===== src/rtl/multicycle_ctrl.sv =====
// Multicycle RISC-V control FSM (lw, sw, R/I ALU, beq, jal) with a wait-stated memory handshake.
// Optional ILLEGAL_TRAP_EN: unknown opcodes lock the FSM in a trap state and raise illegal.
module multicycle_ctrl #(
  parameter int unsigned TIMEOUT = 15
) (
  input  logic       clk,
  input  logic       reset_n,
  input  logic [6:0] op,
  input  logic [2:0] funct3,
  input  logic       funct7b5,
  input  logic       Zero,
  input  logic       mem_ready,
  output logic       mem_req,
  output logic       MemWrite,
  output logic       AdrSrc,
  output logic       IRWrite,
  output logic       PCWrite,
  output logic       RegWrite,
  output logic [1:0] ResultSrc,
  output logic [1:0] ALUSrcA,
  output logic [1:0] ALUSrcB,
  output logic [2:0] ALUControl,
  output logic [1:0] ImmSrc,
  output logic       bus_err,
`ifdef ILLEGAL_TRAP_EN
  output logic       illegal,
`endif
  output logic [3:0] state_o
);

  localparam int unsigned CntW = (TIMEOUT < 2) ? 1 : $clog2(TIMEOUT + 1);
  localparam logic [CntW-1:0] CntMax = CntW'(TIMEOUT);

  localparam logic [6:0] OpLw   = 7'b0000011;
  localparam logic [6:0] OpSw   = 7'b0100011;
  localparam logic [6:0] OpR    = 7'b0110011;
  localparam logic [6:0] OpI    = 7'b0010011;
  localparam logic [6:0] OpBeq  = 7'b1100011;
  localparam logic [6:0] OpJal  = 7'b1101111;

  typedef enum logic [3:0] {
    StFetch    = 4'd0,
    StDecode   = 4'd1,
    StMemAdr   = 4'd2,
    StMemRead  = 4'd3,
    StMemWb    = 4'd4,
    StMemWrite = 4'd5,
    StExecR    = 4'd6,
    StExecI    = 4'd7,
    StAluWb    = 4'd8,
    StBeq      = 4'd9,
    StJal      = 4'd10,
    StTrap     = 4'd11
  } state_e;

  state_e          stateQ, stateD;
  logic [CntW-1:0] waitCntQ, waitCntD;
  logic            busErrQ, busErrD;
  logic            memReqRaw;
  logic [2:0]      aluDec;

  always_ff @(posedge clk or negedge reset_n) begin
    if (!reset_n) begin
      stateQ   <= StFetch;
      waitCntQ <= '0;
      busErrQ  <= 1'b0;
    end else begin
      stateQ   <= stateD;
      waitCntQ <= waitCntD;
      busErrQ  <= busErrD;
    end
  end

  // Subtract only for R-type with funct7b5; I-type addi ignores instr[30].
  always_comb begin
    aluDec = 3'b000;
    case (funct3)
      3'b000:  aluDec = (stateQ == StExecR && funct7b5) ? 3'b001 : 3'b000;
      3'b010:  aluDec = 3'b101;
      3'b110:  aluDec = 3'b011;
      3'b111:  aluDec = 3'b010;
      default: aluDec = 3'b000;
    endcase
  end

  always_comb begin
    ImmSrc = 2'b00;
    case (op)
      OpSw:    ImmSrc = 2'b01;
      OpBeq:   ImmSrc = 2'b10;
      OpJal:   ImmSrc = 2'b11;
      default: ImmSrc = 2'b00;
    endcase
  end

  always_comb begin
    stateD     = stateQ;
    waitCntD   = '0;
    busErrD    = busErrQ;
    memReqRaw  = 1'b0;
    MemWrite   = 1'b0;
    AdrSrc     = 1'b0;
    IRWrite    = 1'b0;
    PCWrite    = 1'b0;
    RegWrite   = 1'b0;
    ResultSrc  = 2'b00;
    ALUSrcA    = 2'b00;
    ALUSrcB    = 2'b00;
    ALUControl = 3'b000;
    case (stateQ)
      StFetch: begin
        memReqRaw = 1'b1;
        ALUSrcB   = 2'b10;
        ResultSrc = 2'b10;
        IRWrite   = mem_ready;
        PCWrite   = mem_ready;
        if (mem_ready) stateD = StDecode;
      end
      StDecode: begin
        ALUSrcA = 2'b01;
        ALUSrcB = 2'b01;
        case (op)
          OpLw, OpSw: stateD = StMemAdr;
          OpR:        stateD = StExecR;
          OpI:        stateD = StExecI;
          OpBeq:      stateD = StBeq;
          OpJal:      stateD = StJal;
`ifdef ILLEGAL_TRAP_EN
          default:    stateD = StTrap;
`else
          default:    stateD = StFetch;
`endif
        endcase
      end
      StMemAdr: begin
        ALUSrcA = 2'b10;
        ALUSrcB = 2'b01;
        stateD  = (op == OpSw) ? StMemWrite : StMemRead;
      end
      StMemRead: begin
        memReqRaw = 1'b1;
        AdrSrc    = 1'b1;
        if (mem_ready) stateD = StMemWb;
      end
      StMemWb: begin
        ResultSrc = 2'b01;
        RegWrite  = 1'b1;
        stateD    = StFetch;
      end
      StMemWrite: begin
        memReqRaw = 1'b1;
        MemWrite  = 1'b1;
        AdrSrc    = 1'b1;
        if (mem_ready) stateD = StFetch;
      end
      StExecR: begin
        ALUSrcA    = 2'b10;
        ALUSrcB    = 2'b00;
        ALUControl = aluDec;
        stateD     = StAluWb;
      end
      StExecI: begin
        ALUSrcA    = 2'b10;
        ALUSrcB    = 2'b01;
        ALUControl = aluDec;
        stateD     = StAluWb;
      end
      StAluWb: begin
        RegWrite = 1'b1;
        stateD   = StFetch;
      end
      StBeq: begin
        ALUSrcA    = 2'b10;
        ALUControl = 3'b001;
        PCWrite    = Zero;
        stateD     = StFetch;
      end
      StJal: begin
        ALUSrcA = 2'b01;
        ALUSrcB = 2'b10;
        PCWrite = 1'b1;
        stateD  = StAluWb;
      end
      StTrap:  stateD = StTrap;
      default: stateD = StFetch;
    endcase

    // Watchdog: a mem_ready on the limit cycle still completes normally.
    if (memReqRaw && !mem_ready) begin
      if (waitCntQ == CntMax) begin
        stateD  = StFetch;
        busErrD = 1'b1;
      end else begin
        waitCntD = waitCntQ + 1'b1;
      end
    end
  end

  // Keep the memory from seeing a request while reset is held.
  assign mem_req = memReqRaw & reset_n;
  assign bus_err = busErrQ;
  assign state_o = stateQ;
`ifdef ILLEGAL_TRAP_EN
  assign illegal = (stateQ == StTrap);
`endif

endmodule

===== config.mk =====
export PLATFORM = asap7
export DESIGN_NAME = multicycle_ctrl
export DESIGN_NICKNAME = d
export VERILOG_FILES = /design/src/rtl/multicycle_ctrl.sv
export SDC_FILE = /design/constraint.sdc
export NUM_CORES = 1
export LEC_CHECK = 0
export BUFFER_PORTS_ARGS = -buffer_cell BUFx2_ASAP7_75t_R
export CAP_MARGIN = 10
export CORE_MARGIN = 1.2
export CORE_UTILIZATION = 30
export CORNER = BC
export CTS_CLUSTER_DIAMETER = 5
export DETAILED_ROUTE_END_ITERATION = 12
export SYNTH_ARGS = -nofsm -noshare
export SYNTH_HDL_FRONTEND = slang
export SYNTH_SLANG_ARGS = --single-unit

===== constraint.sdc =====
# times in ps, capacitances in fF
create_clock -name clk -period 230 [get_ports clk]
set_input_delay 46 -clock clk [delete_from_list [all_inputs] [get_ports clk]]
set_output_delay 46 -clock clk [all_outputs]
set_load 3 [all_outputs]

==> results of run 1 <==
[per-stage QoR]
| step | setup slack (ps) | total power, mW |
|---|---|---|
| 6_report | 7.749 | 0.4268 |
| 5_1_grt | 0.06889 | 0.4440 |
| 3_3_place_gp | 29.55 | 0.3632 |
| 4_1_cts | 1.578 | 0.4190 |
| 2_1_floorplan | 34.52 | 0.3038 |
| 3_5_place_dp | 27.62 | 0.3634 |
[where the power goes]
part	leakage (nW)	switching, mW	total, mW	internal, mW
logic	10.1	0.146	0.306	0.160
clock network	0.174	0.0214	0.0444	0.0230
registers	0.957	0.0154	0.0760	0.0606
total	11.2	0.183	0.427	0.244
[layout make-up]
| cell class | count | area (sq um) | share of cell area (%) |
|---|---|---|---|
| Tap cell | 46 | 1.341 | 7.560 |
| Timing Repair Buffer | 46 | 3.630 | 20.46 |
| Multi-Input combinational cell | 79 | 8.106 | 45.69 |
| Tie cell | 9 | 0.3937 | 2.219 |
| Clock buffer | 4 | 0.2916 | 1.643 |
| Inverter | 11 | 0.5686 | 3.205 |
| Sequential cell | 9 | 3.412 | 19.23 |
[logic make-up (layout without fill, tap and decap cells)]
group,after synthesis,count (layout),synth area share [%]
flip-flops,9,9,26.77
other,1,9,0.3432
XOR/XNOR,5,5,6.407
buffers and inverters,17,61,9.268
AO/OA/AOI/OAI,28,28,23.46
AND/OR/NAND/NOR,46,46,33.75
[Yosys cell counts (2+ instances only)]
cell type,number
OR3x1,2
AO21x1,9
AND4x2,2
BUFx2,3
XOR2x2,3
OA21x2,9
DFFASRHQNx1,9
OAI21x1,2
AND4x1,4
NOR2x1,2
INVx1,9
NAND2x1,4
BUFx6f,2
AND3x1,16
AO22x1,2
AOI21x1,2
AND2x2,12
[worst min path at each step]
stage,slack (ps),cells past startpoint,end,startpoint
after detailed placement,39,1,bus_err,bus_err
after global routing,14,1,waitCntQ[3],reset_n
after CTS,15,1,bus_err,reset_n
after floorplan,29,0,bus_err,reset_n
after global placement,37,1,bus_err,bus_err
final,15,1,bus_err,reset_n
[per-layer routing]
layer	part of all wire (%)	up-vias
M4	6.2	28
M1	-	465
M5	6.8	0
M3	50	59
M2	36	619
M6	0	0
M7	0	-
[registers in the layout (all words and copies together), names as in the netlist]
name,count
waitCntQ,4
state_o,4
bus_err,1
[what timing repair did]
action                                  in CTS  in global routing
setup buffers                                4                  1
gates resized for setup                      0                  2
endpoints found under the setup margin       6                  4
pin swaps                                    0                  1
==> metrics.md, run 1 <==
| Metric | Value |
|---|---|
| Vias in the first global route | around 1200 |
| Fmax | around 4.5 GHz |
| Vias after detailed routing | about 1200 |
| Pwr dens | between 20000 and 25000 nW/um^2 |
| R2R depth | 7 |
| Max-slew violations | 0 |
| Cell family with most CP delay | simple AND/OR/NAND/NOR gates |
| Min Tclk post-route | ~220 ps |
| R2R Setup Slk | 39 ps |
| Die X-Extent | 8.917 um |
| Die area | just under 80 sq um |
| Status | finished clean |
| Commonest non-fill, non-tap cell in the layout | BUFx2 |
| Via/cell ratio | ~5.7 |
| Largest net degree at the start of global routing | 14 |
| Cell taking the most area after synthesis | DFFASRHQNx1 |
| Clock root buffer master | BUFx2 |
| H-tree levels | 1 |
| Leading cell types in the layout, fill and taps excluded | BUFx2 (39), AND3x1 (16), AND2x2 (12) |
| Crit-path cells | BUFx6f > AND2x2 > AND3x1 > OR3x1 > BUFx2 |
| GRT Total Usage | 5.279% |
| Final Cell Area | between 15 and 20 sq um |
| Die H | a little under 9 um |
| Worst VDD drop | around 3.3 mV |
| Total grt overflow | 0 |
| Clk Latency, worst-skew pair | 29 ps |
| Final core utilization | between 40% and 50% |
| Final ANT Viol Nets | 0 |
| Layout Cells excl Fill | about 200 |
| Port buffer count | 36 |
| Num CTS Buffers | 3 |
| Worst setup path class | register to output pin |
| Drt drc | 0 |
| CP Buf/Inv Count | 2 |
| #FFs+latches synth | 9 |
| Setup TNS | 0 ps |
| Type of origin of the critical path | register |
| Async set-reset flop share out of synthesis | 100.0% |
| M4 Wirelength | roughly 20 um |
| Layer with the highest usage | M3 |
| Critical Path AT | 176 ps |
| DRT M2 WL | between 100 and 150 um |
| Clk pin slew, worst setup/hold paths | 14 ps |
| Max Root-Sink Buffers | 2 |
| Pin slew with the least headroom to its limit | about 41 ps |
| Setup Skew | ~2.3 ps |
| Core Area | around 40 sq um |
| Reg2reg start | state_o[0] |
| Post-Syn Instances | around 110 |
| Gpl congestion | around 0.49 |
| Filler cell count | about 220 |
| Static leakage | between 10 and 15 nW |
| Synth Warn # | 1 |
| M3 Wirelength | roughly 160 um |
| Final-stage net count | between 150 and 200 |
| HPWL after detailed placement | around 260 um |
| Top post-synthesis cells by area | DFFASRHQNx1 (27%), AND3x1 (11%), AND2x2 (8.2%) |
| Main flop type after synthesis | DFFASRHQNx1 |
| Number of cells on the critical path | 5 |
| Reg2reg end | state_o[1] |
| Distinct cell type count after synthesis | 31 |
| Share of layout cells above drive strength 1 | between 50% and 60% |
| Cts hold-fix bufs | 0 |
| Crit end category | output pin |
| Slowest CP cell | DFFASRHQNx1 |
| Area Growth Syn to Fin | 39.24% |
| First drt pass iteration count | 2 |
| Top-area cell type share of the netlist area | between 20% and 30% |
| Final WL | around 320 um |
| Final setup fails | 0 |
| Global-route wire length before repair | approximately 530 um |
| Drt first-iter violations | 12 |
| CP Max Fanout | 3 |
| M4 Track Usage GR | approximately 1.5% |
| Number of clock sinks | 9 |
| Core Rows | 23 |
| # IOs | 37 |
| DR WL/cell | approximately 1.6 um |
| CTS tree | done |
| Syn Area/Cell | around 0.12 sq um |
| CP max stage delay | ~53 ps |
| M3 Use GR | between 10 and 15% |
| Required @ worst endpoint | 184 ps |
| Ant diodes | 0 |
| Synthesized cell area | between 10 and 15 sq um |
| Dpl cells | slightly below 200 |
| Sequential fraction of the synthesis area | 26.77% |
| CP Launch Point | state_o[0] |
| Max Cap Viol | 0 |
| Period utilization | 96.63% |
| Worst min path class | input pin to async pin |
| RSZ-0062 raised after global routing | no |
| M2 Track Usage GR | under 10% |
| Placed Area | 16.87 sq um |
| Initial Util | 31.93% |
| Hold Fails Final Rpt | 0 |
| Hold Slack | 14.55 ps |
| Slew Limit Headroom | between 80 and 90% |
| Worst Setup EP | ALUSrcA[1] |
No activity file was read; power rests on OpenSTA's default activity.
==> inputs of run 2 (changes only) <==
Settings changed: PLACE_DENSITY set to 0.63.
Clock period 230 ps to 265 ps, I/O delays scaled along.
==> run 2 against run 1 <==
  * Critical path depth unchanged
  * Cell count decreased by 3.4%
  * Clock skew decreased by 0.54 ps
  * Die area unchanged
  * Global-route usage decreased by 0.27 points
  * Clock power decreased by 13%
==> metrics.md, run 2 (same netlist as run 1, synthesis figures left out) <==
| Metric | Value |
|---|---|
| Drt drc | 0 |
| Leading cell types in the layout, fill and taps excluded | BUFx2 (40), AND3x1 (16), AND2x2 (12) |
| Num CTS Buffers | 3 |
| RSZ-0062 raised after global routing | no |
| Static leakage | slightly above 10 nW |
| CTS tree | done |
| Crit end category | output pin |
| Max-slew violations | 0 |
| Period utilization | 94.98% |
| DR WL/cell | about 1.6 um |
| Design Power | roughly 350 uW |
| Final core utilization | 42.71% |
| Critical Path AT | about 200 ps |
| Fmax | between 3 and 4 GHz |
| Min Tclk post-route | 251.7 ps |
| Hold Fails Final Rpt | 0 |
| Max Root-Sink Buffers | 2 |
| First drt pass iteration count | 2 |
| Area Growth Syn to Fin | 33.75% |
| HPWL after detailed placement | ~250 um |
| Setup Skew | around 1.7 ps |
| Slew Limit Headroom | about four fifths |
| Largest net degree at the start of global routing | 15 |
| Reg2reg start | state_o[0] |
| Core Area | approximately 40 sq um |
| Drt first-iter violations | 36 |
| CTS resizes | 0 |
| CP Max Fanout | 10 |
| Initial Util | a little under a third |
| Status | finished clean |
| Worst setup path class | register to output pin |
| Pin slew with the least headroom to its limit | 66.06 ps |
| Die area | about 80 sq um |
| # IOs | 37 |
| Setup TNS | 0 ps |
| Clock root buffer master | BUFx2 |
| Pwr dens | 20440 nW/um^2 |
| Final WL | roughly 310 um |
| Final setup fails | 0 |
| Commonest non-fill, non-tap cell in the layout | BUFx2 |
| Type of origin of the critical path | register |
| GRT Total Usage | roughly 5% |
| Share of layout cells above drive strength 1 | just over 50% |
| Max Cap Viol | 0 |
| Final ANT Viol Nets | 0 |
| H-tree levels | 1 |
| Total grt overflow | 0 |
| CP Launch Point | state_o[0] |
| Die X-Extent | roughly 8.9 um |
| Clk Latency, worst-skew pair | ~29 ps |
| Worst VDD drop | approximately 3.7 mV |
| Clk pin slew, worst setup/hold paths | 14 ps |
| Ant diodes | 0 |
| Required @ worst endpoint | 212 ps |
| Post-CTS Repair Setup Buffers | 0 |
| Worst min path class | input pin to async pin |
| Final-stage net count | roughly 170 |
| Via/cell ratio | between 5 and 6 |
| Die H | 8.917 um |
| Cts hold-fix bufs | 0 |
| Number of clock sinks | 9 |
| Vias after detailed routing | ~1200 |
| Gpl congestion | ~0.49 |
| Core Rows | 23 |
| Vias in the first global route | 1144 |
| Port buffer count | 36 |
| Global-route wire length before repair | 511 um |
[run 2: cell count changes in the layout (fill, tap and decap cells not counted)]
cell    previous run  this run
BUFx6f             2         1
BUFx2             39        40
BUFx3              9         2
INVx1              8         9
INVx2              2         1
[run 2: layer usage]
metal,track usage [%],vias to the layer above,wire length (um)
M5,3.096,0,22
M4,1.356,29,31
M7,0,-,0
M6,0,0,0
M3,9.859,79,152
M1,-,453,-
M2,10.16,619,102
[run 2: area by class of cell]
type	count	area, sq um
sequential	9	3.412
multi-input combinational	79	8.106
tap	46	1.341
timing repair buffer	39	2.945
fill	231	22.86
inverter	11	0.5540
tie	9	0.3937
clock buffer	4	0.2916
[run 2: report_power, final]
part / internal (mW) / switching (mW) / total [mW]
Combinational: 0.122 / 0.117 / 0.239
Clock: 0.0200 / 0.0188 / 0.0388
Sequential: 0.0526 / 0.0175 / 0.0701
Total: 0.195 / 0.153 / 0.348
[run 2: worst paths after layout]
check | depth (start not counted) | slack, ps | endpoint
setup / recovery | 5 | 13 | ALUSrcA[1]
hold / removal | 1 | 22 | waitCntQ[3]
setup reg to reg | 5 | 78 | state_o[1]
hold reg to reg | 1 | 37 | bus_err
max in group asynchronous | 1 | 232 | state_o[3]
min in group clk | 1 | 37 | bus_err
[run 2: worst max-delay path, cell delays in order (launching register included)]
cell and delay [ps]:
DFFASRHQNx1 68, INVx2 24, AND2x2 23, AND3x1 15
OR3x1 21, BUFx2 17
[run 2: per-stage QoR]
step	cell area (sq um)	hold slack [ps]	std cells	setup WS, ps
2_1_floorplan	13.09	35.85	114	62.52
3_3_place_gp	16.75	36.99	193	50.52
3_5_place_dp	16.75	37.29	193	48.39
4_1_cts	17.04	22.17	197	14.66
5_1_grt	17.04	22.06	197	8.371
6_report	17.04	22.37	197	13.31
==> inputs of run 3 (changes only) <==
Settings changed: BUFFER_PORTS_ARGS -buffer_cell BUFx2_ASAP7_75t_R to not set, DONT_BUFFER_PORTS set to 1, PLACE_DENSITY 0.63 to not set, PLACE_DENSITY_LB_ADDON set to 0.3.
==> run 3 against run 2 <==
  * Setup slack improved by 3.7 ps
  * Critical path type unchanged
  * Largest power group unchanged
  * Maximum frequency rose by 1.5%
  * Sequential power rose by 2%
  * Largest cell class unchanged
  * Critical endpoint unchanged
==> metrics.md, run 3 (same netlist as run 1, synthesis figures left out) <==
| Metric | Value |
|---|---|
| Setup Skew | between 1 and 1.5 ps |
| Hold Fails Final Rpt | 0 |
| Num CTS Buffers | 3 |
| Design Power | 308.8 uW |
| Slew Limit Headroom | approximately four fifths |
| Period utilization | 93.57% |
| Required @ worst endpoint | around 210 ps |
| Critical Path AT | slightly below 200 ps |
| Clock network fraction of total power | about an eighth |
| Vias in the first global route | ~940 |
| Post-CTS Repair Setup Buffers | 0 |
| Core Rows | 23 |
| Max Root-Sink Buffers | 2 |
| Worst setup path class | register to output pin |
| Drt first-iter violations | 24 |
| H-tree levels | 1 |
| Placed Area | 14.16 sq um |
| Switch share | 45.61% |
| Clk Latency, worst-skew pair | 28 ps |
| Worst min path class | input pin to async pin |
| Die H | approximately 8.9 um |
| Final-stage net count | between 100 and 150 |
| Leading cell types in the layout, fill and taps excluded | AND3x1 (16), AND2x2 (12) |
| Static leakage | a little over 8 nW |
| Fmax | 4.033 GHz |
| GRT Total Usage | under 10% |
| Dpl cells | 158 |
| Initial Util | between 30% and 40% |
| Pin slew with the least headroom to its limit | just under 70 ps |
| Die X-Extent | roughly 8.9 um |
| Final core utilization | a little over a third |
| CP Max Fanout | 10 |
| Max-slew violations | 0 |
| Clk pin slew, worst setup/hold paths | 13 ps |
| Commonest non-fill, non-tap cell in the layout | AND3x1 |
| Layout Cells excl Fill | 162 |
| HPWL after detailed placement | between 200 and 250 um |
| Drt drc | 0 |
| Share of layout cells above drive strength 1 | a little over a third |
| CTS tree | done |
| RSZ-0062 raised after global routing | no |
| Final ANT Viol Nets | 0 |
| P_sw | ~140 uW |
| Status | finished clean |
| Cts hold-fix bufs | 0 |
| Sequential share of power | ~23% |
| Final Cell Area | 14.45 sq um |
| Port buffer count | 0 |
| Max Cap Viol | 0 |
| Clock root buffer master | BUFx2 |
| Die area | 79.51 sq um |
| Number of clock sinks | 9 |
| Area Growth Syn to Fin | 13.39% |
| Vias after detailed routing | approximately 1100 |
| Via/cell ratio | approximately 6.5 |
| # IOs | 37 |
| Global-route wire length before repair | about 450 um |
| Comb pwr share | about 65% |
| Crit end category | output pin |
| Worst VDD drop | a little over 3 mV |
| Min Tclk post-route | 248.0 ps |
| Internal power | approximately 170 uW |
| Type of origin of the critical path | register |
| Pwr dens | 21370 nW/um^2 |
| CTS resizes | 0 |
| Setup TNS | 0 ps |
| Largest net degree at the start of global routing | 15 |
| Core Area | 39.91 sq um |
| Total grt overflow | 0 |
| Gpl congestion | ~0.50 |
| Ant diodes | 0 |
| First drt pass iteration count | 2 |
| Final setup fails | 0 |
| Final WL | about 280 um |
| DR WL/cell | ~1.7 um |
run 3: metal layers:
layer,up-vias,track usage [%],routed length [um]
M1,382,-,-
M6,0,0,0
M3,90,8.451,133
M4,26,1.616,34
M7,-,0,0
M5,0,2.933,23
M2,554,8.897,92
run 3: power by group through the flow:
stage,Clock [mW],Combinational [mW],Sequential [mW]
after global placement,0,0.200,0.0719
after CTS,0.0386,0.201,0.0714
after global routing,0.0408,0.208,0.0724
after detailed placement,0,0.200,0.0724
after floorplan,0,0.198,0.0655
final,0.0376,0.199,0.0717
run 3: cell type report:
cell class	count	area, sq um
multi-input cells	79	8.106
fillers	205	25.46
well taps	46	1.341
flip-flops and latches	9	3.412
inverters	11	0.5540
repair buffers	4	0.3499
tie cells	9	0.3937
clock buffers	4	0.2916
run 3: final timing paths:
path,start,end,slack [ps],cells after the start
min,reset_n,waitCntQ[2],5,0
min in group clk,bus_err,bus_err,38,1
max reg2reg,state_o[2],state_o[0],67,6
max,state_o[0],ALUSrcA[1],17,4
min reg2reg,bus_err,bus_err,38,1
max in group asynchronous,reset_n,state_o[1],249,0
run 3: worst max-delay path, stage by stage, from the launching register on:
cell         delay [ps]
DFFASRHQNx1          69
INVx2                28
AND2x2               25
AND3x1               15
OR3x1                28
run 3: stage by stage:
step | setup slack (ps) | hold WS, ps
global placement | 51.95 | 36.30
CTS | 17.19 | 4.107
global route | 10.91 | 2.679
floorplan | 62.52 | 35.85
detailed placement | 50.64 | 36.33
finish | 17.04 | 4.872
